### config.mk
export PLATFORM = ihp-sg13g2
export DESIGN_NAME = seg_scan_reader
export DESIGN_NICKNAME = d
export VERILOG_FILES = /design/src/rtl/seg_scan_pkg.sv /design/src/rtl/seg_scan_reader_hex_to_seg.sv /design/src/rtl/seg_scan_reader.sv
export SDC_FILE = /design/constraint.sdc
export NUM_CORES = 1
export LEC_CHECK = 0
export BUFFER_PORTS_ARGS = -buffer_cell sg13g2_buf_2
export CORE_MARGIN = 24
export CORE_UTILIZATION = 35
export DETAILED_ROUTE_END_ITERATION = 10
export GPL_TIMING_DRIVEN = 0
export PLACE_DENSITY_LB_ADDON = 0.25
export SLEW_MARGIN = 5
export SYNTH_ARGS = -nofsm -noshare
export SYNTH_HDL_FRONTEND = slang
export SYNTH_HIERARCHICAL = 1
export SYNTH_SLANG_ARGS = --single-unit
### constraint.sdc
create_clock -name clk -period 2.9 [get_ports clk]
set_input_delay 0.58 -clock clk [delete_from_list [all_inputs] [get_ports clk]]
set_output_delay 0.58 -clock clk [all_outputs]
set_load 0.005 [all_outputs]
### src/rtl/seg_scan_pkg.sv
// seg_scan_pkg
// Shared constants and types for the 7-segment scan reader.
//   SEG_BLANK      : all segments off (active-low)
//   AN_OFF         : all anodes off (active-low)
//   HEX_SEG_TABLE  : hex digit -> active-low gfedcba pattern, entry [n] is digit n
//   digit_idx_t    : index of one of the 8 display digits
package seg_scan_pkg;

    localparam logic [6:0] SEG_BLANK = 7'h7F;
    localparam logic [7:0] AN_OFF    = 8'hFF;

    typedef logic [2:0] digit_idx_t;

    // Packed so that the rightmost entry is digit 0 and the leftmost is digit F.
    localparam logic [15:0][6:0] HEX_SEG_TABLE = {
        7'h0E, 7'h06, 7'h21, 7'h46,   // F E d C
        7'h03, 7'h08, 7'h10, 7'h00,   // b A 9 8
        7'h78, 7'h02, 7'h12, 7'h19,   // 7 6 5 4
        7'h30, 7'h24, 7'h79, 7'h40    // 3 2 1 0
    };

endpackage

### src/rtl/seg_scan_reader_hex_to_seg.sv
// hex_to_seg
// Combinational hex digit to 7-segment decoder (active-low segments).
//   hex : 4-bit digit value
//   seg : segment pattern, seg[6:0] = g,f,e,d,c,b,a, 0 = segment lit
module hex_to_seg
    import seg_scan_pkg::*;
(
    input  logic [3:0] hex,
    output logic [6:0] seg
);

    assign seg = HEX_SEG_TABLE[hex];

endmodule

### src/rtl/seg_scan_reader.sv
// seg_scan_reader
// Read side of the 8-nibble digit store. Takes a snapshot of the store once
// per frame and scans the 8 nibbles onto a common-anode 7-segment display as
// hex, with optional leading-zero blanking and a blinking edit cursor.
//   clk        : system clock
//   rst_n      : asynchronous active-low reset
//   numStorage : digit store, nibble k is display digit k (digit 0 rightmost)
//   cursorSel  : digit currently being edited
//   cursorEn   : enables cursor blink and decimal point
//   blankEn    : enables leading-zero blanking
//   an         : anode enables, active-low, an[k] drives digit k
//   seg        : segments, active-low, g..a
//   dp         : decimal point, active-low
//   frameStart : one-cycle pulse on the cycle the snapshot loads
module seg_scan_reader
    import seg_scan_pkg::*;
#(
    parameter int REFRESH_DIV  = 100000,
    parameter int BLINK_FRAMES = 64
) (
    input  logic        clk,
    input  logic        rst_n,
    input  logic [31:0] numStorage,
    input  logic [2:0]  cursorSel,
    input  logic        cursorEn,
    input  logic        blankEn,
    output logic [7:0]  an,
    output logic [6:0]  seg,
    output logic        dp,
    output logic        frameStart
);

    localparam int PW = $clog2(REFRESH_DIV);
    localparam int FW = (BLINK_FRAMES > 1) ? $clog2(BLINK_FRAMES) : 1;

    logic [PW-1:0] presc;
    digit_idx_t    idx;
    logic [31:0]   snap;
    logic          primed;
    logic [FW-1:0] frame_cnt;
    logic          blink;

    logic          tick;
    logic          frame_end;
    logic [3:0]    nibble;
    logic [6:0]    seg_dec;
    logic          lead_zero;
    logic          cursor_hit;
    logic          cursor_blank;

    assign tick      = (presc == PW'(REFRESH_DIV - 1));
    assign frame_end = tick && (idx == 3'd7);

    // Prescaler and digit slot counter.
    always_ff @(posedge clk or negedge rst_n) begin
        if (!rst_n) begin
            presc <= '0;
            idx   <= '0;
        end else if (tick) begin
            presc <= '0;
            idx   <= idx + 3'd1;
        end else begin
            presc <= presc + PW'(1);
        end
    end

    // The store is only sampled at the prime and at frame boundaries, so a
    // write landing mid-frame can never tear a frame.
    always_ff @(posedge clk or negedge rst_n) begin
        if (!rst_n) begin
            snap       <= '0;
            primed     <= 1'b0;
            frameStart <= 1'b0;
        end else begin
            frameStart <= !primed || frame_end;
            if (!primed) begin
                snap   <= numStorage;
                primed <= 1'b1;
            end else if (frame_end) begin
                snap   <= numStorage;
            end
        end
    end

    // Blink phase flips every BLINK_FRAMES completed frames.
    always_ff @(posedge clk or negedge rst_n) begin
        if (!rst_n) begin
            frame_cnt <= '0;
            blink     <= 1'b0;
        end else if (frame_end) begin
            if (frame_cnt == FW'(BLINK_FRAMES - 1)) begin
                frame_cnt <= '0;
                blink     <= ~blink;
            end else begin
                frame_cnt <= frame_cnt + FW'(1);
            end
        end
    end

    assign nibble = snap[{idx, 2'b00} +: 4];

    hex_to_seg u_hex_to_seg (
        .hex (nibble),
        .seg (seg_dec)
    );

    // A digit is a leading zero when it and every digit above it are zero;
    // digit 0 always stays lit so a zero value still shows "0".
    assign lead_zero    = blankEn && (idx != 3'd0) && ((snap >> {idx, 2'b00}) == 32'd0);
    assign cursor_hit   = cursorEn && (idx == cursorSel);
    assign cursor_blank = cursor_hit && blink;

    // Output register, refreshed every cycle from the current slot.
    always_ff @(posedge clk or negedge rst_n) begin
        if (!rst_n) begin
            an  <= AN_OFF;
            seg <= SEG_BLANK;
            dp  <= 1'b1;
        end else begin
            an  <= (lead_zero || cursor_blank) ? AN_OFF : ~(8'd1 << idx);
            seg <= seg_dec;
            dp  <= !(cursor_hit && !cursor_blank);
        end
    end

endmodule

=== Word level (Yosys, flattened, before mapping) ===
Memories as Yosys holds them, arrays and structs flattened. A register that Yosys moved wholly into a read port is not among the register bits.
Index checks and enable logic that the tools add are counted.
Widths: inputs -> output; s select.

* Add/subtract/negate cells: 3
* Multipliers: 0
* Div/mod/pow operators: 0
* Magnitude comparators: 0
* Equal/unequal tests: 5
* Shift operators: 3
* Muxes and demuxes: 5
* Bitwise logic cells: 2
* Reductions and logical operators: 15

{| class="wikitable"
|+ Operators by type and width
! operator !! number
|-
| $mux 32 || 2
|-
| $logic_not 32->1 || 1
|-
| $shiftx 32x6->4 || 1
|-
| $shr 32x5->32 || 1
|-
| $add 17x1->17 const B || 1
|-
| $eq 17x17->1 const B || 1
|-
| $mux 17 || 1
|-
| $mux 8 || 1
|-
| $not 8->8 || 1
|-
| $shl 1x3->8 const A || 1
|-
| $add 6x1->6 const B || 1
|-
| $eq 6x6->1 const B || 1
|-
| $logic_and 1x1->1 || 6
|-
| $mux 6 || 1
|-
| $logic_not 1->1 || 4
|-
| $add 3x1->3 const B || 1
|-
| $eq 3x3->1 || 1
|-
| $eq 3x3->1 const B || 1
|-
| $reduce_bool 3->1 || 1
|-
| $logic_or 1x1->1 || 2
|-
| $ne 2x1->1 const B || 1
|-
| $reduce_and 2->1 || 1
|-
| $not 1->1 || 1
|}

* Flip-flop bits (word level): 70
* Latch bits: 0
* RAM bits: 0
* ROM bits: 112
* Input port bits: 39
* Output and inout port bits: 17
* Memories: 1

{| class="wikitable"
|+ Memory list
! memory !! depth !! bits a word !! read ports !! clocked after memory_dff !! write ports !! RTL line !! source
|-
| (no name shown) || 16 || 7 || 1 || 1 || 0 || seg_scan_reader_hex_to_seg.sv:12 || <nowiki>assign seg = HEX_SEG_TABLE[hex];</nowiki>
|}

=== Longest topological paths before layout ===
Gate-level depths: netlist of the first run.

* Depth in word-level cells: 6
* Gate-level depth with buffers: 10

=== Hierarchy ===
The synthesis of the first run kept the hierarchy.

{| class="wikitable"
|+ By module, submodules not included
! module !! times used !! cells each !! area each (um^2) !! seq. area each (um^2)
|-
| seg_scan_reader || 1 || 290 || 6513.7 || 3772.1
|-
| hex_to_seg || 1 || 37 || 442.6 || 0.0
|}

=== Least setup slack after synthesis of the first run ===
OpenSTA, ideal clock, no wires.

* Path type: flip-flop to flip-flop
* Start point: register presc[0]
* End point: register snap[16]
* Library setup time: 122 ps
* Arrival: 1249 ps
* Data required time: 2778 ps
* Path slack: 1529 ps
* Stages on the path, launching flop included: 9
* Period minus slack after synthesis: 1371 ps
* Cell sequence: dfrbpq_1 and4_1 and2_1 buf_8 nand4_1 o21ai_1 buf_8 buf_16 mux2_1

* Word-level cells in the longest chain between the ends: 3

{| class="wikitable"
|+ RTL lines
! what !! RTL line !! source
|-
| from (decl) || seg_scan_reader.sv:36 || <nowiki>logic [PW-1:0] presc;</nowiki>
|-
| from (signal assigned) || seg_scan_reader.sv:63 || <nowiki>presc <= presc + PW'(1);</nowiki>
|-
| $eq 17x17->1 || seg_scan_reader.sv:51 || <nowiki>assign tick = (presc == PW'(REFRESH_DIV - 1));</nowiki>
|-
| $logic_and 1x1->1 || seg_scan_reader.sv:52 || <nowiki>assign frame_end = tick && (idx == 3'd7);</nowiki>
|-
| $ne 2x1->1 (no source line) || - ||
|-
| to (signal assigned) || seg_scan_reader.sv:77 || <nowiki>snap <= numStorage;</nowiki>
|-
| to (signal assigned) || seg_scan_reader.sv:80 || <nowiki>snap <= numStorage;</nowiki>
|-
| to (decl) || seg_scan_reader.sv:38 || <nowiki>logic [31:0] snap;</nowiki>
|}

Every way passes these cells.
A chain may end at the register's enable or synchronous reset.

=== Final worst setup path of the first run ===
* Start point: register idx[0]
* End point: register seg[5]

* Word-level cells in the longest chain between the ends: 1

{| class="wikitable"
|+ RTL lines
! what !! RTL line !! source
|-
| from (decl) || seg_scan_reader.sv:37 || <nowiki>digit_idx_t idx;</nowiki>
|-
| from (signal assigned) || seg_scan_reader.sv:61 || <nowiki>idx <= idx + 3'd1;</nowiki>
|-
| $shiftx 32x6->4 || seg_scan_reader.sv:100 || <nowiki>assign nibble = snap[{idx, 2'b00} +: 4];</nowiki>
|-
| named net nibble[2] || seg_scan_reader.sv:45 || <nowiki>logic [3:0] nibble;</nowiki>
|-
| to (decl) || seg_scan_reader.sv:28 || <nowiki>output logic [6:0] seg,</nowiki>
|}

The timed path passes the listed nets, and every way through them passes these cells.

==> reports/metrics.cfg, run 1 <==
[outcome]
status = finished with violations
violations = fanout limit

[min_path]
whs_path_depth = 1
hold_start = frame_cnt[4]
worst_hold_path_type = reg -> reg
hold_path_end = frame_cnt[4]

[detailed_routing]
via_count = 2545
wl_per_cell_um = 27.7
wl_um = 11900
first_pass_iters = 4
vias_per_cell = 5.93
drc = 0
dr.first_iter.drc_count = 51
antenna_left = 0

[power]
power_frac_comb_pct = 6.2
powerDensity_nw_per_um2 = 340
p_int_mw = 2.42
power_switching_uw = 444
p_sw_share_pct = 15.5
p_leak_nw = 733
pwr-share-seq_pct = 52.8
ir_drop_mv = 3.24
clockPowerShare_pct = 41.0

[cts]
clkSlewWorstSetupHoldPaths_ns = 0.03
cts_resized = 0
clk_latency_ns = 0.29
cts_inserted_buffers = 17
cts_hold_buf = 0
cts_root_buf = buf_8
cts_tree = done
cts_setup_buffers = 0
cts_num_sinks = 77
cts_max_level = 4
cts_max_path_buffers = 2

[yosys]
synth_common_cells = dfrbpq_1 (77), mux2_1 (42), inv_1 (34)
yosysWarnings = 4
syn_area_um2 = 6960
netlist.area_leader.share_pct = 54.2
ys_types = 34
yosysTopAreaCell = dfrbpq_1
syn_nets = 366
avgSynthCellArea_um2 = 21.3
synth-seq-cells = 77
synth_most_common_cell = dfrbpq_1
synth_flop_cell = dfrbpq_1
synth_area_leaders = dfrbpq_1 (54%), mux2_1 (11%), mux4_1 (3.8%)
yosysSeqAreaShare_pct = 54.2
netlist_instances = 327

[global_routing]
antenna_found_initial = 0
grt_pass1_vias = 2917
gr-total-overflow = 0
grt_usage_pct = 4.75
grt_max_degree = 17
grt_pass1_wl_um = 19000

[sta]
fin_tns_setup_ns = 0
setup_violations = 0
min_period_ns = 1.81
drv_fanout = 1
skew_ns = 0.00380
fin_hold_ws_ns = 0.276
period_share_pct = 62.3
drv_slew = 0
rsz0062_at_grt = false
worst_slew_pin_slew_ns = 0.343
fmax_mhz = 553
hold_viol = 0
timing.slew.headroom_pct = 86.3

[cells_and_area]
post-route-util_pct = 44.0
area.growth.synth_to_final_pct = 21.0
final_area_um2 = 8420
layout-drive-gt1-share_pct = 21.7
antenna_cells = 0
final_nets = 467

[setup_path]
r2r_start = idx[0]
worstRegToRegCells = 11
cpPeakStageDelay_ns = 0.32
worstSetupEndpointType = flip-flop
worstPathMaxFanout = 8
crit_type = reg -> reg
r2r_setup_slack_ns = 1.09
critPathRequiredTime_ns = 3.08
crit_arrival_ns = 1.99
reg2reg_to = seg[5]
cp_cell_sequence = buf_2 -> buf_2 -> buf_1 -> mux4_1 -> mux2_1 -> buf_8 -> buf_1 -> nor2b_2 -> a22oi_1 -> o21ai_1 -> inv_1
cpMaxStageDelayCell = mux4_1
critPathLaunchType = flip-flop

[floorplanning]
die_h_um = 189
tap_cells = 0
row_count = 36
io_pins = 56
die_x_um = 189
dieArea_um2 = 35700
core_um2 = 19100
start_util_pct = 36.3

[place]
place.gp.congestion = 0.516
postPlaceCellArea_um2 = 7650
hpwl_um = 9300
io_buffers = 55

[flow_run]
drv_cap = 0

[metrics by stage]
stage | worst slack [ns] | total power [mW] | std cells
after global routing | 0.918 | 2.95 | 429
after detailed placement | 1.08 | 1.70 | 409
after global placement | 1.11 | 1.69 | 382
final | 1.09 | 2.86 | 429
after CTS | 1.05 | 2.89 | 429
after floorplan | 1.53 | 1.63 | 327
[final cells by class]
cell class	instances	area, um2
Fill cell	1115	10700
Sequential cell	77	3770
Multi-Input combinational cell	198	2620
Clock buffer	17	749
Timing Repair Buffer	82	695
Buffer	17	372
Inverter	34	185
Clock inverter	3	16.3
Tie cell	1	7.26
[cell families (layout without fill, tap and decap cells)]
kind of cell | count (synthesis) | in the layout | synth area share (%)
other cells | 1 | 1 | 0.104
flops | 77 | 77 | 54.2
mux | 50 | 50 | 15.1
buf+inv | 51 | 153 | 8.01
simple gates | 99 | 99 | 13.7
compound gates | 21 | 21 | 3.00
xor+xnor | 28 | 28 | 5.84
[state kept, by name, summed over array words and instances (netlist names)]
name	cells
blink	1
presc	17
frame_cnt	6
seg	7
dp	1
an	8
idx	3
snap	32
primed	1
frameStart	1
[routing by layer]
metal   up-vias  share of wire [%]  wire length (um)  GRT usage (%)
Metal1     1384                  -                 -              -
Metal2     1144                 48              5750           10.3
Metal3       17                 51              6070           8.80
Metal4        0               0.50                60              0
Metal5        -                  0                 0              0
[worst max path at each step]
| stage | endpoint | startpoint | cells after the start |
|---|---|---|---|
| CTS | snap[15] | presc[0] | 9 |
| detailed placement | seg[3] | idx[2] | 11 |
| finish | seg[5] | idx[0] | 11 |
| global placement | frame_cnt[4] | rst_n | 1 |
| global route | seg[6] | idx[0] | 11 |
| floorplan | snap[16] | presc[0] | 8 |
[cells in the final DEF (no fill, tap or decap), types with 4 or more instances in the layout]
master,instances
a22oi_1,4
and4_1,6
buf_16,20
nand4_1,5
nand2_1,13
xnor2_1,17
nor2_1,18
buf_8,6
nor2b_1,5
nand3_1,14
nor4_1,7
xor2_1,11
and2_1,9
or2_1,4
a21oi_1,9
mux4_1,7
buf_2,59
nor3_1,5
mux2_1,42
dfrbpq_1,77
o21ai_1,6
buf_1,30
inv_1,37
[critical path: cells and delay by family, from the launching register on]
kind,cells,cell delay [ns]
compound gates,2,0.17
buf+inv,6,0.71
flops,1,0.22
mux,2,0.47
simple gates,1,0.14
[power groups by stage]
stage                     clock network, mW  registers [mW]  logic (mW)
after global routing                   1.23            1.52       0.195
after global placement                    0            1.53       0.169
final                                  1.17            1.51       0.177
after detailed placement                  0            1.52       0.180
after CTS                              1.19            1.51       0.180
after floorplan                           0            1.51       0.113
Power figures use the tool's default switching activity.
==> inputs of run 2 (changes only) <==
clock period = 1.5 ns   (was 2.9 ns; I/O delays follow)
==> run 2 against run 1 <==
The run still ends with fanout limit unresolved. Die area unchanged. Combinational power increased by 110%. Power is 94% higher. Clock skew down 0.0014 ns. Clock-buffer cell count stayed put. Cell count is 5.8% higher. Sequential power is 93% higher. Via count is 3.9% higher. Clock power up 93%. Sequential cell count unchanged.
==> reports/metrics.cfg, run 2 (same netlist as run 1, synthesis figures left out) <==
[outcome]
status = finished with violations
violations = fanout limit

[sta]
skew_ns = 0.00242
hold_viol = 0
fin_hold_ws_ns = 0.178
drv_slew = 0
rsz0062_at_grt = true
drv_fanout = 1
min_period_ns = 1.48
timing.slew.headroom_pct = 85.3
setup_ws_ns = 0.0240
setup_violations = 0
period_share_pct = 98.4
worst_slew_pin_slew_ns = 0.370
fmax_mhz = 678

[floorplanning]
core_um2 = 19100
start_util_pct = 36.3
die_x_um = 189
io_pins = 56
dieArea_um2 = 35700
tap_cells = 0
die_h_um = 189
row_count = 36

[cts]
clkSlewWorstSetupHoldPaths_ns = 0.03
cts_inserted_buffers = 17
cts_hold_buf = 0
cts_max_path_buffers = 2
cts_num_sinks = 77
cts_max_level = 4
clk_latency_ns = 0.29
cts_root_buf = buf_8
cts_tree = done

[min_path]
whs_path_depth = 3
hold_path_end = dp
hold_start = cursorEn
worst_hold_path_type = in -> reg

[detailed_routing]
via_count = 2645
wl_per_cell_um = 27.2
drc = 0
wl_um = 12400
antenna_left = 0
vias_per_cell = 5.83
dr.first_iter.drc_count = 57
first_pass_iters = 4

[setup_path]
critPathRequiredTime_ns = 1.68
worstRegToRegCells = 10
r2r_start = presc[0]
worstSetupEndpointType = flip-flop
reg2reg_to = snap[27]
crit_type = reg -> reg
r2r_setup_slack_ns = 0.02
critPathLaunchType = flip-flop
worstPathMaxFanout = 8
crit_arrival_ns = 1.65

[global_routing]
grt_usage_pct = 4.84
grt_pass1_wl_um = 19300
grt_pass1_vias = 2935
gr-total-overflow = 0
grt_max_degree = 17
antenna_found_initial = 0

[power]
p_leak_nw = 714
powerDensity_nw_per_um2 = 626
total_power_mw = 5.55
ir_drop_mv = 5.07

[place]
dp_slack_ns = -0.324
io_buffers = 55
dp.cells = 409
hpwl_um = 9300
place.gp.congestion = 0.516

[cells_and_area]
largestRegisters = snap (32), presc (17), an (8)
area.growth.synth_to_final_pct = 27.5
antenna_cells = 0
layout-drive-gt1-share_pct = 26.0
mostFrequentLayoutCell = dfrbpq_1
largest_reg_flops = 32
post-route-util_pct = 46.4
layout_common_cells = dfrbpq_1 (72), buf_2 (62), mux2_1 (42), buf_1 (40), inv_1 (37)
final_nets = 492
largest_register = snap
fin_cells = 454

[flow_run]
drv_cap = 0

==> run 2: cell types whose count changed in the layout (fill, tap and decap cells not counted), sizes merged <==
cell  previous run  this run
buf            116       141
==> run 2: timing repair <==
item	4_1_cts	5_1_grt
resized for setup	32	20
setup endpoints to repair	45	37
setup buffers	15	12
pin swaps	4	6
==> run 2: how the worst max path moves through the flow <==
| stage | start | end | slack [ns] |
|---|---|---|---|
| 3_3_place_gp | idx[0] | seg[5] | -0.07 |
| 2_1_floorplan | presc[0] | snap[21] | 0.13 |
| 6_report | presc[0] | snap[27] | 0.02 |
| 4_1_cts | presc[2] | frame_cnt[0] | 0.002 |
| 3_5_place_dp | idx[2] | seg[3] | -0.32 |
| 5_1_grt | presc[0] | snap[28] | -0.06 |
==> run 2: critical path, cell delays in order (launching register included) <==
cell and delay [ns]:
dfrbpq_2 0.20, and4_1 0.16, and2_1 0.11, buf_8 0.08
nand4_1 0.13, buf_1 0.11, o21ai_1 0.14, buf_8 0.14
buf_16 0.08, buf_16 0.07, mux2_1 0.15
==> run 2: power breakdown <==
| part | total (mW) | switching (mW) | internal [mW] |
|---|---|---|---|
| Sequential | 2.92 | 0.0529 | 2.87 |
| Clock | 2.26 | 0.664 | 1.60 |
| Combinational | 0.366 | 0.146 | 0.220 |
==> run 2: stage by stage <==
stage / TNS (ns) / area [um2]
global route: -1.41 / 8870
CTS: 0 / 8630
detailed placement: -10.43 / 7650
finish: 0 / 8870
global placement: -0.908 / 7460
floorplan: 0 / 6960
==> run 2: final cells by class <==
type | count | area (um2)
Buffer | 16 | 372
Clock buffer | 17 | 749
Clock inverter | 3 | 16.3
Fill cell | 1096 | 10300
Inverter | 34 | 185
Multi-Input combinational cell | 198 | 2640
Sequential cell | 77 | 3780
Tie cell | 1 | 7.26
Timing Repair Buffer | 108 | 1120
==> run 2: layer usage <==
layer	routed length [um]	track usage (%)
Metal5	0	0
Metal4	52	0
Metal3	6090	8.69
Metal2	6230	10.9
